$ cat src/rtl/stream_fifo_pkg.sv
`default_nettype none
// ============================================================================
// Module      : stream_fifo_pkg
// Description : Shared constants and elaboration helpers for stream_fifo.
// Revision    : 1.0 - initial release
// ============================================================================

package stream_fifo_pkg;

    localparam int c_DEFAULT_DEPTH = 4;

    function automatic bit is_pow2(input int n);
        return (n > 0) && ((n & (n - 1)) == 0);
    endfunction

endpackage

`default_nettype wire

$ cat src/rtl/stream_fifo_ctrl.sv
`default_nettype none
// ============================================================================
// Module      : stream_fifo_ctrl
// Description : Pointer/occupancy bookkeeping and handshake for stream_fifo.
// Revision    : 1.0 - initial release
// ============================================================================

module stream_fifo_ctrl
    import stream_fifo_pkg::*;
#(
    parameter  int p_depth = c_DEFAULT_DEPTH,
    localparam int c_PTR_W = $clog2(p_depth),
    localparam int c_CNT_W = $clog2(p_depth + 1)
) (
    input  logic               clk,
    input  logic               rst,
    input  logic               enq_val,
    input  logic               deq_rdy,
    input  logic               bypass_take,
    output logic               enq_rdy,
    output logic               deq_val,
    output logic               wr_en,
    output logic [c_PTR_W-1:0] wr_ptr,
    output logic [c_PTR_W-1:0] rd_ptr,
    output logic [c_CNT_W-1:0] count
);

    logic               r_live;
    logic [c_PTR_W-1:0] r_wr_ptr;
    logic [c_PTR_W-1:0] r_rd_ptr;
    logic [c_CNT_W-1:0] r_count;

    logic w_full;
    logic w_empty;
    logic w_rd_en;

    // Holds enq_rdy low during reset and for the cycle in which reset releases.
    always_ff @(posedge clk or negedge rst) begin
        if (!rst) begin
            r_live <= 1'b0;
        end else begin
            r_live <= 1'b1;
        end
    end

    assign w_full  = (r_count == c_CNT_W'(p_depth));
    assign w_empty = (r_count == '0);

    assign enq_rdy = r_live && !w_full;
    assign deq_val = !w_empty;
    assign wr_en   = enq_val && enq_rdy && !bypass_take;
    assign w_rd_en = deq_val && deq_rdy;

    // Depth is a power of two, so natural pointer overflow is the wrap.
    always_ff @(posedge clk or negedge rst) begin
        if (!rst) begin
            r_wr_ptr <= '0;
            r_rd_ptr <= '0;
        end else begin
            if (wr_en) begin
                r_wr_ptr <= r_wr_ptr + c_PTR_W'(1);
            end
            if (w_rd_en) begin
                r_rd_ptr <= r_rd_ptr + c_PTR_W'(1);
            end
        end
    end

    always_ff @(posedge clk or negedge rst) begin
        if (!rst) begin
            r_count <= '0;
        end else begin
            case ({wr_en, w_rd_en})
                2'b10:   r_count <= r_count + c_CNT_W'(1);
                2'b01:   r_count <= r_count - c_CNT_W'(1);
                default: r_count <= r_count;
            endcase
        end
    end

    assign wr_ptr = r_wr_ptr;
    assign rd_ptr = r_rd_ptr;
    assign count  = r_count;

endmodule

`default_nettype wire

$ cat src/rtl/stream_fifo.sv
`default_nettype none
// ============================================================================
// Module      : stream_fifo
// Description : val/rdy message queue with registered storage and
//               combinational read. Optional empty-queue bypass is enabled
//               by defining STREAM_FIFO_BYPASS_EN.
// Revision    : 1.0 - initial release
// ============================================================================

module stream_fifo
    import stream_fifo_pkg::*;
#(
    parameter  type t_msg   = logic [31:0],
    parameter  int  p_depth = c_DEFAULT_DEPTH,
    localparam int  c_PTR_W = $clog2(p_depth),
    localparam int  c_CNT_W = $clog2(p_depth + 1)
) (
    input  logic               clk,
    input  logic               rst,
    input  logic               enq_val,
    output logic               enq_rdy,
    input  t_msg               enq_msg,
    output logic               deq_val,
    input  logic               deq_rdy,
    output t_msg               deq_msg,
    output logic [c_CNT_W-1:0] count
);

    if (!is_pow2(p_depth) || (p_depth < 2)) begin : g_bad_depth
        $error("stream_fifo: p_depth must be a power of two and at least 2");
    end

    t_msg               r_mem [p_depth];

    logic               w_wr_en;
    logic [c_PTR_W-1:0] w_wr_ptr;
    logic [c_PTR_W-1:0] w_rd_ptr;
    logic [c_CNT_W-1:0] w_count;
    logic               w_enq_rdy;
    logic               w_stored_val;
    logic               w_bypass_take;
    t_msg               w_stored_msg;

    stream_fifo_ctrl #(
        .p_depth     (p_depth)
    ) u_ctrl (
        .clk         (clk),
        .rst         (rst),
        .enq_val     (enq_val),
        .deq_rdy     (deq_rdy),
        .bypass_take (w_bypass_take),
        .enq_rdy     (w_enq_rdy),
        .deq_val     (w_stored_val),
        .wr_en       (w_wr_en),
        .wr_ptr      (w_wr_ptr),
        .rd_ptr      (w_rd_ptr),
        .count       (w_count)
    );

    // Storage is deliberately unreset; deq_msg is only meaningful with deq_val.
    always_ff @(posedge clk) begin
        if (w_wr_en) begin
            r_mem[w_wr_ptr] <= enq_msg;
        end
    end

    assign w_stored_msg = r_mem[w_rd_ptr];

`ifdef STREAM_FIFO_BYPASS_EN
    logic w_byp_active;

    // Gated by enq_rdy so nothing leaks through while reset is in effect.
    assign w_byp_active  = (w_count == '0) && w_enq_rdy;
    assign w_bypass_take = w_byp_active && enq_val && deq_rdy;
    assign deq_val       = w_byp_active ? enq_val : w_stored_val;
    assign deq_msg       = w_byp_active ? enq_msg : w_stored_msg;
`else
    assign w_bypass_take = 1'b0;
    assign deq_val       = w_stored_val;
    assign deq_msg       = w_stored_msg;
`endif

    assign enq_rdy = w_enq_rdy;
    assign count   = w_count;

endmodule

`default_nettype wire
$ cat config.mk
export PLATFORM = asap7
export DESIGN_NAME = stream_fifo
export DESIGN_NICKNAME = d
export VERILOG_FILES = /design/src/rtl/stream_fifo_pkg.sv /design/src/rtl/stream_fifo_ctrl.sv /design/src/rtl/stream_fifo.sv
export SDC_FILE = /design/constraint.sdc
export NUM_CORES = 1
export LEC_CHECK = 0
export BUFFER_PORTS_ARGS = -buffer_cell BUFx3_ASAP7_75t_R
export CAP_MARGIN = 10
export CORE_UTILIZATION = 28
export CORNER = TC
export DETAILED_ROUTE_END_ITERATION = 8
export PLACE_DENSITY = 0.53
export RECOVER_POWER = 25
export SKIP_CTS_REPAIR_TIMING = 1
export SYNTH_ARGS = -nofsm -noshare
export SYNTH_HDL_FRONTEND = slang
export SYNTH_SLANG_ARGS = --single-unit
$ cat constraint.sdc
# times in ps, capacitances in fF
create_clock -name clk -period 290 [get_ports clk]
set_input_delay 58 -clock clk [delete_from_list [all_inputs] [get_ports clk]]
set_output_delay 58 -clock clk [all_outputs]
set_load 5 [all_outputs]
# After elaboration in Yosys (flattened, before gate mapping)
# Memory sizes are Yosys's and may differ from the RTL's.
# Cells that the tools add are included.
dict set report classes {
  add_sub_neg 4
  reduce_logical 7
  mux 3
  n_eq_ne 3
}
# cell n
set op_table {}
lappend op_table {{$pmux 3 s2} 1}
lappend op_table {{$add 2x1->2 const B} 2}
lappend op_table {{$add 3x1->3 const B} 1}
lappend op_table {{$eq 3x3->1 const B} 1}
lappend op_table {{$logic_and 1x1->1} 3}
lappend op_table {{$logic_not 3->1} 1}
lappend op_table {{$sub 3x1->3 const B} 1}
lappend op_table {{$eq 2x1->1 const B} 1}
lappend op_table {{$eq 2x2->1 const B} 1}
lappend op_table {{$logic_not 1->1} 2}
lappend op_table {{$mux 1} 2}
lappend op_table {{$reduce_bool 2->1} 1}
dict set report word_totals {
  inputBits 36
  n_memories 1
  mem_bits_rw 128
  word_cells 22
  ff_bits 8
}
# memory depth word_bits rd rd_clocked_by_memory_dff write_ports line_no
set memory_table {}
lappend memory_table {r_mem 4 32 1 0 1 stream_fifo.sv:33} ;# t_msg r_mem [p_depth];

# Depth between registers and ports, before layout
# Gate-level depths: netlist of the first run.
dict set report logic_depth {
  word_depth 6
  ltp_mapped 7
}

# Hierarchy
# From an unflattened synthesis of the first run, not the netlist that was laid out.
dict set report hier_totals {
  hier_cells 758
  area_unflattened_um2 94.901
}
# mod area_each_um2 instances cells_per_inst seq_area_each_um2
set modules_own_cells {}
lappend modules_own_cells {stream_fifo 88.661 1 714 37.325}
lappend modules_own_cells {stream_fifo_ctrl 6.240 1 44 3.033}

# Worst setup path after synthesis of the first run
# Ideal clock, no wire load.
dict set report synth_path {
  kind {reg2out}
  startpoint {register u_ctrl.r_rd_ptr[0], in the netlist u_ctrl.rd_ptr[0]}
  endpoint {output port deq_msg[20] in the netlist's numbering}
  path_buffers 2
  stages_incl_launch_ff 6
  arrival_time_ps 220.0
  slack_ps 12.0
  path_cell_list {DFFASRHQNx1 -> BUFx2 -> BUFx2 -> NAND2x1 -> OA211x2 -> AO21x1}
}
# item line_no
set synth_rtl {}
lappend synth_rtl {{start: declaration} stream_fifo_ctrl.sv:30} ;# logic [c_PTR_W-1:0] r_rd_ptr;
lappend synth_rtl {{start signal: assignment} stream_fifo_ctrl.sv:64} ;# r_rd_ptr <= r_rd_ptr + c_PTR_W'(1);
lappend synth_rtl {{end: declaration} stream_fifo.sv:25} ;# output t_msg deq_msg,

==> results_dict.tcl, run 1 <==
set metrics [dict create \
    grt_max_degree 46 \
    cp_max_fo 20 \
    p_per_area_mw_per_mm2 32100 \
    area_growth_pct 18.7 \
    grtUsagem2_pct 15.0 \
    synth_cells 781 \
    slowest_delay_ps 66 \
    antenna_cells 0 \
    p_switching_mw 1.32 \
    rsz0062_at_grt "true" \
    routed_wl_um 2120 \
    hold_violations 0 \
    avgViaCountPerCell 6.57 \
    wl_m3_um 974 \
    clockRootBuffer "BUFx4" \
    start_kind "flop" \
    drcViolationCount 0 \
    htree_levels 4 \
    avgSynthCellArea_um2 0.121 \
    grt_pass1_wl_um 3250 \
    cts_buffers 17 \
    place_area_um2 103 \
    path_cells "BUFx6f, BUFx6f, NAND2x1, OA211x2, AO21x1, BUFx3" \
    drt-wirelength-per-cell_um 2.04 \
    skew_ps 6.48 \
    report.final.slew_viol_count 0 \
    grt.total_usage_pct 6.30 \
    synth_seq_cells 136 \
    fin_crit_sh_pct 126 \
    yosys_warnings 1 \
    wl_m2_um 950 \
    final_area_um2 112 \
    p_leak_nw 95.3 \
    final_cells 1039 \
    pwr-share-clk_pct 17.0 \
    synth.top_cell.area_share_pct 39.6 \
    p_int_mw 2.28 \
    cts_tree "built" \
    p_sw_share_pct 36.7 \
    setup.worst_path.start "u_ctrl.rd_ptr[0]" \
    clock.fmax_mhz 2730 \
    yosysUniqueCellTypes 23 \
    crit_path_top_delay_cell "DFFASRHQNx1" \
    multiInputGateArea_um2 42.6 \
    max-cap-violations 0 \
    antenna_left 0 \
    r2r_start "u_ctrl.count[0]" \
    worst-slew-pin-transition_ps 139 \
    hp-class "primary input to flop" \
    period_needed_ps 366 \
    drtIter0Drc 164 \
    comb_power_share_pct 49.1 \
    netlist_top_cells_area "DFFHQNx1 40%, AO21x1 12%, AND3x1 9.0%, AO21x2 6.5%, INVx1 6.3%" \
    num_rows 67 \
    worst_slack_ps -76.3 \
    drive_above_1_share_pct 32.0 \
    clk_pin_slew_worst_paths_ps 17 \
    seq_area_um2 40.4 \
    cts_sinks 136 \
    yosysMostFrequentCell "INVx1" \
    path_common_cell "BUFx6f" \
    synth-main-ff-cell "DFFHQNx1" \
    synth_common_cells "136 x INVx1, 133 x AO21x1, 128 x DFFHQNx1" \
    busiest_layer "M2" \
    pwr-share-seq_pct 34.0 \
    status "finished with violations" \
    critical_path_class "flop to output pin" \
    die_area_um2 414 \
    required_ps 232 \
    wl_m4_um 142 \
    synthArstFlopShare_pct 5.88 \
    worst-r2r-setup-slack_ps -20 \
    worst_ir_drop_vdd_v 0.00653 \
    die_y_um 20.4 \
    dieWidth_um 20.4 \
    cts_buffer_depth 2 \
    io_pins 73 \
    gp_congestion 0.538 \
    m3_usage_pct 12.0 \
    yosysTopAreaCell "DFFHQNx1" \
    endpoint_kind "output pin" \
    slew_headroom_pct 56.4 \
    firstDrtPassIters 3 \
    cp.arrival_ps 308 \
    vias 6826 \
    grt_remaining_overflow 0 \
    placeableCoreArea_um2 331 \
    start_util_pct 28.5 \
    nNetsFinal 928 \
    hpwl_um 1360 \
    syn_area_um2 94.3 \
    dp.cells 968 \
    grt_pass1_vias 6222 \
    insertion_delay_ps 85 \
    fillCellCount 1663 \
    port_buffers 72 \
    violations "negative setup slack" \
    yosysSeqAreaShare_pct 42.8 \
    setup_violations 69 \
    worstHoldStart "enq_msg[1]" \
    m4_usage_pct 1.96 \
]
==> sequential cells by signal, summed over array words and instances (netlist names) <==
name           flops
u_ctrl.wr_ptr      2
u_ctrl.r_live      1
r_mem            128
u_ctrl.rd_ptr      2
u_ctrl.count       3
==> critical path: cells and delay by family, from the launching register on <==
family                 cells  cell delay, ps
AND/OR/NAND/NOR            1              11
AO/OA/AOI/OAI              2              58
buffers and inverters      3              82
flip-flops                 1              66
==> power groups by stage <==
stage / Clock (mW) / Sequential (mW) / Combinational, mW
after floorplan: 0 / 1.23 / 1.37
after global placement: 0 / 1.24 / 1.74
after detailed placement: 0 / 1.24 / 1.74
after CTS: 0.620 / 1.22 / 1.75
after global routing: 0.636 / 1.24 / 1.85
final: 0.611 / 1.22 / 1.76
==> routing by layer <==
layer / up-vias / part of all wire, %
M3: 270 / 46
M2: 3729 / 45
M6: 0 / 0
M7: - / 0
M5: 0 / 2.6
M1: 2776 / -
M4: 51 / 6.7
==> final cells by class <==
type,instances,share of cell area (%)
inverters,136,5.41
clock inverters,8,0.586
tie cells,9,0.351
clock buffers,24,4.52
well taps,134,3.49
repair buffers,143,11.5
multi-input cells,449,38.1
flip-flops and latches,136,36.0
==> cell usage in the layout (no fill, tap or decap), drive strengths merged <==
| cell type | instances |
|---|---|
| AND2 | 5 |
| AND3 | 97 |
| AND4 | 1 |
| AO21 | 193 |
| AO22 | 1 |
| AOI21 | 32 |
| BUF | 167 |
| DFFASRHQN | 8 |
| DFFHQN | 128 |
| INV | 144 |
| NAND2 | 38 |
| NOR2 | 34 |
| OA21 | 5 |
| OA211 | 34 |
| OA22 | 1 |
| OAI21 | 1 |
| OR3 | 3 |
| TIEHI | 9 |
| XNOR2 | 4 |
==> worst paths after layout <==
path | end | depth (start not counted)
max in group asynchronous | u_ctrl.rd_ptr[1] | 4
max reg2reg | r_mem[1][27] | 6
min in group asynchronous | u_ctrl.r_live | 4
min | r_mem[3][1] | 3
min reg2reg | r_mem[0][23] | 2
max | deq_msg[4] | 6
==> stage by stage <==
step	TNS, ps	util [%]	hold WS, ps	power (mW)	setup slack (ps)
2_1_floorplan	0	-	36.8	2.59	12.0
3_3_place_gp	0	31.2	55.0	2.98	12.4
3_5_place_dp	0	31.2	55.4	2.98	11.0
4_1_cts	-2441	32.9	-38.8	3.59	-83.1
5_1_grt	-3588	33.8	7.72	3.73	-89.9
6_report	-2647	33.8	13.7	3.60	-76.3
==> cell families (layout without fill, tap and decap cells) <==
logic type,count (synthesis),after routing,synth area share (%)
flip-flops,136,136,42.8
AND/OR/NAND/NOR,178,178,16.5
AO/OA/AOI/OAI,267,267,27.9
buffers and inverters,195,311,12.0
XOR/XNOR,4,4,0.680
other,1,9,0.0464
(Power assumes the default switching activity.)
==> run 2: changes to the inputs <==
--- a/config.mk
+++ b/config.mk
@@ -5,12 +5,14 @@
 export SDC_FILE = /design/constraint.sdc
 export NUM_CORES = 1
 export LEC_CHECK = 0
+export ABC_AREA = 1
 export BUFFER_PORTS_ARGS = -buffer_cell BUFx3_ASAP7_75t_R
 export CAP_MARGIN = 10
+export CORE_ASPECT_RATIO = 1.4
 export CORE_UTILIZATION = 28
 export CORNER = TC
 export DETAILED_ROUTE_END_ITERATION = 8
-export PLACE_DENSITY = 0.53
+export PLACE_DENSITY = 0.55
 export RECOVER_POWER = 25
 export SKIP_CTS_REPAIR_TIMING = 1
 export SYNTH_ARGS = -nofsm -noshare
==> constraint.sdc (replaced) <==
# times in ps, capacitances in fF
create_clock -name clk -period 320 [get_ports clk]
set_input_delay 64 -clock clk [delete_from_list [all_inputs] [get_ports clk]]
set_output_delay 64 -clock clk [all_outputs]
set_load 5 [all_outputs]
==> results_dict.tcl, run 2 <==
set metrics [dict create \
    dp.cells 850 \
    final_cells 915 \
    period_needed_ps 362 \
    yosys_warnings 1 \
    nNetsFinal 783 \
    p_per_area_mw_per_mm2 29000 \
    netlist_top_cells_area "DFFHQNx1 41%, OAI21x1 17%, NAND2x1 16%, AO21x1 13%, DFFASRHQNx1 3.4%" \
    largest_reg_flops 128 \
    worst-slew-pin-transition_ps 124 \
    clock.fmax_mhz 2760 \
    insertion_delay_ps 85 \
    worst_slack_ps -42.0 \
    grt_pass1_vias 5431 \
    start_util_pct 28.3 \
    synth_seq_cells 136 \
    dieWidth_um 17.2 \
    antenna_cells 0 \
    report.final.slew_viol_count 0 \
    yosysUniqueCellTypes 20 \
    cp.arrival_ps 298 \
    firstDrtPassIters 3 \
    avgSynthCellArea_um2 0.140 \
    cp_max_fo 35 \
    drt-wirelength-per-cell_um 1.85 \
    hpwl_um 1110 \
    routed_wl_um 1700 \
    yosysTopAreaCell "DFFHQNx1" \
    cts_buffers 17 \
    violations "negative setup slack" \
    synth_common_cells "165 x NAND2x1, 132 x OAI21x1, 129 x AO21x1" \
    worst_ir_drop_vdd_v 0.00689 \
    cts_sinks 136 \
    grt_pass1_wl_um 2660 \
    gp_congestion 0.504 \
    power_mw 3.09 \
    fin_crit_sh_pct 113 \
    critical_path_class "flop to output pin" \
    grt_max_degree 65 \
    synth.top_cell.area_share_pct 41.5 \
    skew_ps 6.01 \
    grt_remaining_overflow 0 \
    synth_cells 645 \
    yosysMostFrequentCell "NAND2x1" \
    syn_area_um2 90.0 \
    p_leak_nw 88.6 \
    synth-main-ff-cell "DFFHQNx1" \
    htree_levels 4 \
    die_y_um 23.2 \
    cts_buffer_depth 2 \
    area_growth_pct 18.5 \
    fin_util_pct 33.5 \
    drtIter0Drc 52 \
    num_rows 78 \
    avgViaCountPerCell 6.07 \
    rsz0062_at_grt "true" \
    io_pins 73 \
    port_buffers 72 \
    slew_headroom_pct 61.2 \
    synthArstFlopShare_pct 5.88 \
    clk_pin_slew_worst_paths_ps 17 \
    grt.total_usage_pct 5.34 \
    start_kind "flop" \
    die_area_um2 398 \
    yosysSeqAreaShare_pct 44.8 \
    clockRootBuffer "BUFx4" \
    final_common_cell "NAND2x1" \
    status "finished with violations" \
    max-cap-violations 0 \
    placeableCoreArea_um2 318 \
    antenna_left 0 \
    hold_violations 0 \
    hp-class "primary input to flop" \
    drive_above_1_share_pct 21.6 \
    cts_tree "built" \
    tns_ps -1261 \
    setup_violations 44 \
    required_ps 256 \
    endpoint_kind "output pin" \
    mostFrequentLayoutCells "166 x NAND2x1, 132 x OAI21x1, 129 x AO21x1" \
    top_register "r_mem" \
    drcViolationCount 0 \
    vias 5550 \
]
[run 2: final cells by class]
type                       instances  area [um^2]
inverter                          13        0.598
fill                            1547          212
sequential                       136         40.4
clock inverter                     5        0.714
clock buffer                      26         5.19
tie                                9        0.394
timing repair buffer             122         11.1
multi-input combinational        448         43.8
tap                              156         4.55
[run 2: critical path: stages, from the launching register on]
cell	delay [ps]
DFFASRHQNx1	69
INVx2	16
BUFx10	33
AO21x1	28
AO21x1	24
NAND2x1	14
BUFx3	26
[run 2: cells by family (layout without fill, tap and decap cells)]
family          Yosys count  count (layout)  share of synthesized area (%)
compound gates          263             263                           29.9
simple gates            180             180                           18.0
flops                   136             136                           44.8
buf+inv                  60             166                           6.32
xor+xnor                  5               5                          0.891
other cells               1               9                         0.0486
[run 2: report_power, final]
part | switching [mW] | leakage, nW | internal, mW
combinational | 0.744 | 49.5 | 0.621
sequential | 0.190 | 30.9 | 0.984
clock | 0.210 | 8.32 | 0.342
total | 1.14 | 88.6 | 1.95
[run 2: per-layer routing]
| metal | up-vias | global-route usage [%] | wire, um |
|---|---|---|---|
| M3 | 152 | 10.5 | 833 |
| M2 | 2999 | 11.4 | 720 |
| M5 | 0 | 2.26 | 56 |
| M7 | - | 0 | 0 |
| M4 | 52 | 2.00 | 86 |
| M6 | 0 | 0 | 0 |
| M1 | 2347 | - | - |
[run 2: final timing paths]
check,startpoint,to,slack (ps),depth (start not counted)
worst max-delay path,u_ctrl.rd_ptr[1],deq_msg[27],-42,6
worst min-delay path,enq_msg[0],r_mem[0][0],5,3
worst max register to register,u_ctrl.count[0],r_mem[1][16],-5,8
worst min register to register,r_mem[0][0],r_mem[0][0],50,1
max in group asynchronous,rst,u_ctrl.rd_ptr[1],276,4
min in group asynchronous,rst,u_ctrl.r_live,22,4
[run 2: stage by stage]
| stage | hold WS [ps] | cell area (um^2) | setup slack, ps |
|---|---|---|---|
| after floorplan | 42.8 | 90.4 | 32.9 |
| after global placement | 50.2 | 98.3 | 30.5 |
| after detailed placement | 51.0 | 98.3 | 26.8 |
| after CTS | -34.6 | 104 | -62.2 |
| after global routing | 0.00445 | 107 | -60.7 |
| final | 4.75 | 107 | -42.0 |
==> run 3: changes to the inputs <==
--- a/config.mk
+++ b/config.mk
@@ -9,10 +9,10 @@
 export BUFFER_PORTS_ARGS = -buffer_cell BUFx3_ASAP7_75t_R
 export CAP_MARGIN = 10
 export CORE_ASPECT_RATIO = 1.4
-export CORE_UTILIZATION = 28
+export CORE_UTILIZATION = 30
 export CORNER = TC
 export DETAILED_ROUTE_END_ITERATION = 8
-export PLACE_DENSITY = 0.55
+export PLACE_DENSITY = 0.49
 export RECOVER_POWER = 25
 export SKIP_CTS_REPAIR_TIMING = 1
 export SYNTH_ARGS = -nofsm -noshare
==> results_dict.tcl, run 3 (same netlist as run 2, synthesis figures left out) <==
set metrics [dict create \
    status "finished with violations" \
    violations "negative setup slack" \
    fillCellCount 1429 \
    io_pins 73 \
    fin_crit_sh_pct 114 \
    cts_tree "built" \
    largest_reg_flops 128 \
    drive_above_1_share_pct 21.9 \
    r2r_cells 8 \
    max-cap-violations 0 \
    grt.total_usage_pct 5.81 \
    nNetsFinal 786 \
    clockRootBuffer "BUFx4" \
    holdPathEnd "r_mem[0][6]" \
    num_rows 75 \
    area_growth_pct 19.4 \
    power_mw 3.17 \
    cp_max_fo 20 \
    cts_buffer_depth 2 \
    worst_ir_drop_vdd_v 0.00514 \
    clock.fmax_mhz 2730 \
    hp-class "primary input to flop" \
    antenna_cells 0 \
    p_leak_nw 90.7 \
    rsz0062_at_grt "true" \
    worst-slew-pin-transition_ps 183 \
    grt_pass1_wl_um 2740 \
    gp_congestion 0.512 \
    worstHoldPathCells 3 \
    fin_util_pct 36.4 \
    hpwl_um 1170 \
    cts_sinks 136 \
    drt-wirelength-per-cell_um 1.88 \
    worstHoldStart "enq_msg[6]" \
    critical_path_class "flop to output pin" \
    htree_levels 4 \
    slew_headroom_pct 42.9 \
    die_y_um 22.5 \
    insertion_delay_ps 86 \
    grt_remaining_overflow 0 \
    avgViaCountPerCell 6.28 \
    period_needed_ps 366 \
    start_util_pct 30.5 \
    mostFrequentLayoutCells "167 x NAND2x1, 132 x OAI21x1, 129 x AO21x1" \
    cts_buffers 17 \
    worst_slack_ps -46.2 \
    cp.arrival_ps 302 \
    drcViolationCount 0 \
    port_buffers 72 \
    required_ps 256 \
    skew_ps 6.51 \
    endpoint_kind "output pin" \
    clk_pin_slew_worst_paths_ps 15 \
    placeableCoreArea_um2 295 \
    vias 5735 \
    antenna_left 0 \
    r2r_start "u_ctrl.count[0]" \
    grt_max_degree 47 \
    final_common_cell "NAND2x1" \
    grt_pass1_vias 5533 \
    drtIter0Drc 81 \
    firstDrtPassIters 2 \
    dieWidth_um 16.6 \
    worst-r2r-setup-slack_ps -16 \
    top_register "r_mem" \
    p_per_area_mw_per_mm2 29500 \
    routed_wl_um 1720 \
    start_kind "flop" \
    tns_ps -1718 \
    die_area_um2 374 \
    rr_endpoint "r_mem[3][31]" \
    setup_violations 68 \
    report.final.slew_viol_count 0 \
    hold_violations 0 \
]
run 3: power breakdown:
part | switching (mW) | total [mW] | leakage (nW) | internal [mW]
registers | 0.189 | 1.17 | 30.9 | 0.984
logic | 0.750 | 1.37 | 50.0 | 0.623
clock network | 0.212 | 0.627 | 9.86 | 0.415
run 3: cell type report:
type                       count  area (um^2)  area share [%]
multi-input combinational    448         43.7            40.6
inverter                      13        0.612           0.570
sequential                   136         40.4            37.5
clock buffer                  29         6.31            5.87
timing repair buffer         125         11.5            10.7
tap                          150         4.37            4.07
clock inverter                 3        0.292           0.271
tie                            9        0.394           0.366
run 3: through the flow:
stage | area (um^2) | hold slack [ps] | std cells | setup WS, ps
after floorplan | 90.4 | 42.8 | 653 | 32.9
after global placement | 98.4 | 50.5 | 847 | 35.3
after detailed placement | 98.4 | 51.0 | 847 | 32.4
after CTS | 105 | -33.7 | 879 | -57.7
after global routing | 107 | -0.0617 | 913 | -63.1
final | 107 | 6.58 | 913 | -46.2
run 3: critical path, stage by stage (launching register included):
cell	delay [ps]
DFFASRHQNx1	70
INVx2	24
BUFx6f	30
AO21x1	27
AO21x1	24
NAND2x1	12
BUFx3	25
run 3: how the worst max path moves through the flow:
stage | to | depth (start not counted) | startpoint
global route | deq_msg[25] | 6 | u_ctrl.rd_ptr[1]
floorplan | r_mem[0][12] | 8 | u_ctrl.count[0]
detailed placement | r_mem[0][19] | 7 | u_ctrl.count[0]
finish | deq_msg[27] | 6 | u_ctrl.rd_ptr[1]
global placement | deq_msg[21] | 6 | u_ctrl.rd_ptr[1]
CTS | deq_msg[17] | 6 | u_ctrl.rd_ptr[1]
run 3: metal layers:
layer	routed length, um	GRT usage [%]	vias up
M1	-	-	2354
M2	678	11.9	3147
M3	887	12.0	182
M4	104	2.37	52
M5	44	1.98	0
M6	0	0	0
M7	0	0	-
